<file path="src/rtl/airi5c_sim_console_pkg.sv">
// Shared constants and types for the AIRI5C simulation console: register
// stride, exit-register offset, pass value and the HTRANS encodings.
package airi5c_sim_console_pkg;

  localparam int unsigned CH_STRIDE = 4;
  localparam logic [31:0] PASS_VALUE = 32'd1;

  localparam logic [1:0] HTRANS_IDLE   = 2'b00;
  localparam logic [1:0] HTRANS_BUSY   = 2'b01;
  localparam logic [1:0] HTRANS_NONSEQ = 2'b10;
  localparam logic [1:0] HTRANS_SEQ    = 2'b11;

  typedef enum logic [1:0] {
    TGT_NONE = 2'd0,
    TGT_CON  = 2'd1,
    TGT_EXIT = 2'd2
  } tgt_e;

  typedef struct packed {
    logic [3:0] ch;
    logic [7:0] data;
  } con_entry_t;

  // Byte offset of the exit register: it sits right after the last channel.
  function automatic logic [31:0] exit_offset(input int unsigned num_ch);
    return 32'(num_ch * CH_STRIDE);
  endfunction

endpackage

</file>
<file path="src/rtl/airi5c_sync_fifo.sv">
// Synchronous FIFO with fall-through head; a push into a full FIFO is
// accepted when a pop happens in the same cycle.
module airi5c_sync_fifo #(
  parameter int WIDTH = 8,
  parameter int DEPTH = 16
) (
  input  logic             clk_i,
  input  logic             rst_ni,
  input  logic             push,
  input  logic [WIDTH-1:0] wdata,
  input  logic             pop,
  output logic [WIDTH-1:0] rdata,
  output logic             full,
  output logic             empty
);

  localparam int AW = $clog2(DEPTH);

  logic [WIDTH-1:0] mem [DEPTH];
  logic [AW-1:0]    wr_ptr;
  logic [AW-1:0]    rd_ptr;
  logic [AW:0]      count;
  logic             do_push;
  logic             do_pop;

  assign full    = (count == (AW+1)'(DEPTH));
  assign empty   = (count == '0);
  assign do_pop  = pop && !empty;
  assign do_push = push && (!full || do_pop);
  assign rdata   = mem[rd_ptr];

  always_ff @(posedge clk_i or negedge rst_ni) begin
    if (!rst_ni) begin
      wr_ptr <= '0;
      rd_ptr <= '0;
      count  <= '0;
    end else begin
      // Pointers wrap naturally since DEPTH is a power of two.
      if (do_push) wr_ptr <= wr_ptr + AW'(1);
      if (do_pop)  rd_ptr <= rd_ptr + AW'(1);
      case ({do_push, do_pop})
        2'b10:   count <= count + (AW+1)'(1);
        2'b01:   count <= count - (AW+1)'(1);
        default: count <= count;
      endcase
    end
  end

  always_ff @(posedge clk_i) begin
    if (do_push) mem[wr_ptr] <= wdata;
  end

endmodule

</file>
<file path="src/rtl/airi5c_sim_console.sv">
// Passive HASTI snooper: console channel bytes into a FIFO/stream, exit
// register status and cycle counter. Watchdog enabled by AIRI5C_SIM_CONSOLE_WDT_EN.
module airi5c_sim_console
  import airi5c_sim_console_pkg::*;
#(
  parameter logic [31:0] BASE_ADDR  = 32'hC000_0200,
  parameter int          NUM_CH     = 2,
  parameter int          FIFO_DEPTH = 16,
  parameter logic [31:0] WDT_CYCLES = 32'd1_000_000
) (
  input  logic        clk_i,
  input  logic        rst_ni,
  input  logic [31:0] haddr_i,
  input  logic [1:0]  htrans_i,
  input  logic        hwrite_i,
  input  logic        hready_i,
  input  logic [31:0] hwdata_i,
  output logic        valid_o,
  input  logic        ready_i,
  output logic [7:0]  char_o,
  output logic [3:0]  ch_o,
  output logic        done_o,
  output logic        pass_o,
  output logic [30:0] exit_code_o,
  output logic        overflow_o,
  output logic [15:0] drop_cnt_o,
  output logic        timeout_o,
  output logic [31:0] cycles_o
);

  localparam logic [31:0] EXIT_WORD = exit_offset(NUM_CH) / CH_STRIDE;

  logic [31:0] off_word;
  logic        con_hit;
  logic        exit_hit;
  logic        addr_ok;
  tgt_e        tgt_q;
  logic [3:0]  ch_q;

  // Word index relative to the window; addresses below BASE wrap to huge values.
  assign off_word = (haddr_i - BASE_ADDR) >> 2;
  assign con_hit  = (off_word < 32'(NUM_CH));
  assign exit_hit = (off_word == EXIT_WORD);
  assign addr_ok  = hready_i && hwrite_i &&
                    ((htrans_i == HTRANS_NONSEQ) || (htrans_i == HTRANS_SEQ));

  always_ff @(posedge clk_i or negedge rst_ni) begin
    if (!rst_ni) begin
      tgt_q <= TGT_NONE;
      ch_q  <= '0;
    end else if (hready_i) begin
      if (addr_ok && con_hit)       tgt_q <= TGT_CON;
      else if (addr_ok && exit_hit) tgt_q <= TGT_EXIT;
      else                          tgt_q <= TGT_NONE;
      ch_q <= off_word[3:0];
    end
  end

  logic       dp_con;
  logic       dp_exit;
  logic       pop;
  logic       push;
  logic       drop;
  logic       fifo_full;
  logic       fifo_empty;
  con_entry_t wr_entry;
  con_entry_t head;

  assign dp_con   = hready_i && (tgt_q == TGT_CON);
  assign dp_exit  = hready_i && (tgt_q == TGT_EXIT);
  assign pop      = valid_o && ready_i;
  assign push     = dp_con && (!fifo_full || pop);
  assign drop     = dp_con && fifo_full && !pop;
  assign wr_entry = '{ch: ch_q, data: hwdata_i[7:0]};

  airi5c_sync_fifo #(
    .WIDTH ($bits(con_entry_t)),
    .DEPTH (FIFO_DEPTH)
  ) u_fifo (
    .clk_i  (clk_i),
    .rst_ni (rst_ni),
    .push   (push),
    .wdata  (wr_entry),
    .pop    (pop),
    .rdata  (head),
    .full   (fifo_full),
    .empty  (fifo_empty)
  );

  assign valid_o = !fifo_empty;
  assign char_o  = head.data;
  assign ch_o    = head.ch;

  always_ff @(posedge clk_i or negedge rst_ni) begin
    if (!rst_ni) begin
      overflow_o  <= 1'b0;
      drop_cnt_o  <= '0;
      done_o      <= 1'b0;
      pass_o      <= 1'b0;
      exit_code_o <= '0;
      cycles_o    <= '0;
    end else begin
      if (drop) begin
        overflow_o <= 1'b1;
        if (drop_cnt_o != 16'hFFFF) drop_cnt_o <= drop_cnt_o + 16'd1;
      end
      // A zero exit value is treated as "no exit" and only the first exit counts.
      if (dp_exit && (hwdata_i != 32'd0) && !done_o) begin
        done_o      <= 1'b1;
        pass_o      <= (hwdata_i == PASS_VALUE);
        exit_code_o <= hwdata_i[31:1];
      end
      if (!done_o && (cycles_o != '1)) cycles_o <= cycles_o + 32'd1;
    end
  end

`ifdef AIRI5C_SIM_CONSOLE_WDT_EN
  always_ff @(posedge clk_i or negedge rst_ni) begin
    if (!rst_ni) begin
      timeout_o <= 1'b0;
    end else if (!done_o && (cycles_o == WDT_CYCLES - 32'd1)) begin
      timeout_o <= 1'b1;
    end
  end
`else
  assign timeout_o = 1'b0;
`endif

endmodule

</file>
<file path="config.mk">
export PLATFORM = ihp-sg13g2
export DESIGN_NAME = airi5c_sim_console
export DESIGN_NICKNAME = d
export VERILOG_FILES = /design/src/rtl/airi5c_sim_console_pkg.sv /design/src/rtl/airi5c_sync_fifo.sv /design/src/rtl/airi5c_sim_console.sv
export SDC_FILE = /design/constraint.sdc
export NUM_CORES = 1
export LEC_CHECK = 0
export ABC_AREA = 1
export BUFFER_PORTS_ARGS = -buffer_cell sg13g2_buf_2
export CAP_MARGIN = 20
export CORE_ASPECT_RATIO = 0.5
export CORE_UTILIZATION = 52
export CTS_CLUSTER_DIAMETER = 60
export CTS_CLUSTER_SIZE = 4
export DETAILED_ROUTE_END_ITERATION = 6
export PLACE_DENSITY = 0.78
export REMOVE_ABC_BUFFERS = 1
export SKIP_CTS_REPAIR_TIMING = 1
export SLEW_MARGIN = 10
export SYNTH_ARGS = -nofsm -noshare
export SYNTH_HDL_FRONTEND = slang
export SYNTH_SLANG_ARGS = --single-unit
</file>
<file path="constraint.sdc">
create_clock -name clk_i -period 1.69 [get_ports clk_i]
set_input_delay 0.0845 -clock clk_i [delete_from_list [all_inputs] [get_ports clk_i]]
set_output_delay 0.0845 -clock clk_i [all_outputs]
set_load 0.02 [all_outputs]
</file>
==> results by group <==
STA
  • Final Cycle Share: 107.1%
  • Setup Viol. Count Final: 32
  • Worst hold slack: 0.05311 ns
  • Worst clock skew: 0.007090 ns
  • Fin. Hold Viols: 0
  • Pins over their fanout limit: 1
  • Slew HR: 85.02%
  • RSZ-0062 raised after global routing: true
  • Final worst setup slack: -0.1208 ns
  • Slew @ Worst Pin: 0.3756 ns
  • Crit path time final: 1.811 ns
  • Achievable frequency: 552.2 MHz
  • Final Slew Violations: 0

Synthesis
  • Complex-gate fraction of the synthesized area: 12.89%
  • Largest family of logic cells by synthesized area: simple AND/OR/NAND/NOR gates
  • Mux share of post-synthesis cell area: 1.481%
  • Simple-gate share of the synthesized area: 19.95%
  • Synth Cell Area: 24510 um^2
  • XOR/XNOR Fraction of Synth Area: 2.428%
  • Dominant synthesized flop cell: dfrbpq_1
  • Synth unique cells: 34
  • Main area contributors after synthesis: dfrbpq_1 59%, o21ai_1 9.4%, nand2_1 9.1%, nand3_1 3.1%, nand2b_1 2.5%
  • Register area share after synthesis: 58.57%
  • Avg Inst Size Synth: 16.84 um^2
  • Yosys top cell by area: dfrbpq_1
  • #FFs+latches synth: 293
  • Yosys warning count: 1
  • Share of the synthesized area in the top cell type: 58.57%
  • Syn Inst Count: 1455

Global routing
  • Vias in the first global route: 11906
  • Gr busiest metal: Metal2
  • Total grt overflow: 0
  • GR Layer Usage Metal2: 27.49%
  • Initial antenna violation count: 0
  • GR Util Metal3: 17.40%
  • Global-route wire length before repair: 84.50 mm
  • Largest net degree at the start of global routing: 17
  • Metal4 Usage GRT: 0.2371%
  • Gr usage total: 11.03%

Clock tree
  • Clk Latency, worst-skew pair: 0.31 ns
  • Root Buffer: buf_16
  • Clk sinks: 293
  • Clock tree buffer depth: 3
  • CTS clk-pin slew, worst paths: 0.02 ns
  • H-tree levels: 4
  • CTS buffer count: 91
  • CTS tree: built

Place
  • Estimated wirelength of the detail-placed design: 39.13 mm
  • I/O Buffers: 162
  • Pre-CTS setup slack: -0.004657 ns
  • GPL Wtd Cong: 0.5489

Floorplanning
  • Boundary pin count: 167
  • Num rows: 40
  • Well Taps: 0
  • Core ar.: 46380 um^2
  • Die width: 342.0 um
  • Die ar.: 64470 um^2
  • Starting Density: 52.84%
  • Die height: 188.5 um

Status
  • Violated checks: fanout limit, setup timing
  • Status: finished with violations

Cells and area
  • Layout net count: 2133
  • Antenna cells: 0
  • Area growth syn-to-layout: 37.84%
  • Share of layout cells above drive strength 1: 19.05%
  • # fillers: 1904

Power and ir drop
  • Tot Pwr: 24.23 mW
  • Power density over cell area: 717.3 nW/um^2
  • Worst IR drop on VDD: 8.844 mV
  • Pleak: 1089 nW

Drt
  • Remaining DRCs: 0
  • Vias: 12313
  • DRT antenna net count: 0
  • Detailed Routing Iterations Pass 1: 5
  • Metal3 routed WL: 24.46 mm
  • Routed wire length per instance: 27.89 um
  • DRT Wirelength: 57.68 mm
  • Vias per inst: 5.954
  • WL Metal4: 2.986 mm
  • DRT Metal2 WL: 30.24 mm
  • Starting DRT DRC Count: 835

Worst setup path
  • Worst setup EP type: register
  • Setup Crit Path Kind: reg2reg
  • CP Data Arrival Time: 1.99 ns
  • Startpoint types: register
  • CP Max Fanout: 8
  • CP Data Required Time: 1.87 ns

Job
  • Max-cap violation count: 0

Min path
  • Hold WC Path Type: in2reg
==> report_power, final <==
group          internal [mW]  switching (mW)
clock network           8.30            2.94
logic                   1.21            2.08
registers               9.59           0.115
total                   19.1            5.14
==> worst paths after layout <==
| check | to | from | depth (start not counted) | slack (ns) |
|---|---|---|---|---|
| max | cycles_o[11]$_DFFE_PN0P_ | cycles_o[1]$_DFFE_PN0P_ | 12 | -0.12 |
| min | tgt_q[1]$_DFFE_PN0P_ | haddr_i[24] | 4 | 0.05 |
| max reg2reg | cycles_o[11]$_DFFE_PN0P_ | cycles_o[1]$_DFFE_PN0P_ | 12 | -0.12 |
| min reg2reg | u_fifo.mem[1][7]$_DFFE_PP_ | u_fifo.mem[1][7]$_DFFE_PP_ | 2 | 0.28 |
| max in group asynchronous | cycles_o[14]$_DFFE_PN0P_ | rst_ni | 4 | 1.09 |
| min in group asynchronous | cycles_o[3]$_DFFE_PN0P_ | rst_ni | 2 | 0.17 |
==> sequential cells by signal (all words and copies together), names as in the netlist <==
name and flops:
u_fifo.mem 192, cycles_o 32, exit_code_o 31, drop_cnt_o 16
u_fifo.count 5, ch_q 4, u_fifo.rd_ptr 4, u_fifo.wr_ptr 4
tgt_q 2, done_o 1, overflow_o 1, pass_o 1
==> synth_stat cells, types with 16 or more instances <==
library cell and n:
buf_1 83, o21ai_1 253, a221oi_1 16, nand2b_1 68, nor2_1 63, nand2_1 308
xnor2_1 31, a21oi_1 50, nand3_1 85, dfrbpq_1 293, inv_1 74, mux2_1 20
==> metrics by stage <==
stage / TNS, ns / utilization [%] / area [um^2] / instances
finish: -2.463 / 72.84 / 33780 / 2068
global route: -6.861 / 72.84 / 33780 / 2068
CTS: -3.611 / 70.70 / 32790 / 2014
detailed placement: -0.009193 / 61.18 / 28370 / 1915
global placement: 0 / 61.18 / 28370 / 1915
floorplan: -6.619 / - / 25170 / 1557
==> layout make-up <==
| class | count | area (um^2) | area share [%] |
|---|---|---|---|
| Inverter | 75 | 428.2 | 1.268 |
| Multi-Input combinational cell | 996 | 9146 | 27.08 |
| Timing Repair Buffer | 412 | 4035 | 11.95 |
| Tie cell | 193 | 1401 | 4.147 |
| Clock buffer | 97 | 4400 | 13.03 |
| Sequential cell | 293 | 14360 | 42.50 |
| Clock inverter | 2 | 12.70 | 0.03760 |
==> critical path: stages (launching register included) <==
cell and delay [ns]:
dfrbpq_1 0.19, nand2_2 0.09, inv_4 0.04, nand4_1 0.17
nor3_2 0.17, nand4_1 0.19, nor3_2 0.18, nand3_1 0.17
nor3_2 0.14, nor2b_2 0.08, buf_8 0.10, buf_1 0.08
o21ai_1 0.08
==> cell usage in the layout, fill, tap and decap left out, types with 32 or more instances in the layout <==
cell	n
nand2_1	296
dfrbpq_1	291
o21ai_1	253
buf_2	210
tiehi	192
buf_1	141
buf_16	97
nand3_1	85
inv_1	71
nand2b_1	68
nor2_1	52
a21oi_1	47
dlygate4sd3_1	32
==> cells by family (layout without fill, tap and decap cells) <==
family	after synthesis	after routing
AO/OA/AOI/OAI	335	335
buffers and inverters	164	586
AND/OR/NAND/NOR	600	600
other	2	193
flip-flops	293	293
multiplexers	20	20
XOR/XNOR	41	41
==> layer usage <==
layer / vias up / part of all wire (%)
Metal1: 6144 / -
Metal2: 5675 / 52
Metal3: 494 / 42
Metal4: 0 / 5.2
Metal5: - / 0
No activity file was read; power rests on OpenSTA's default activity.
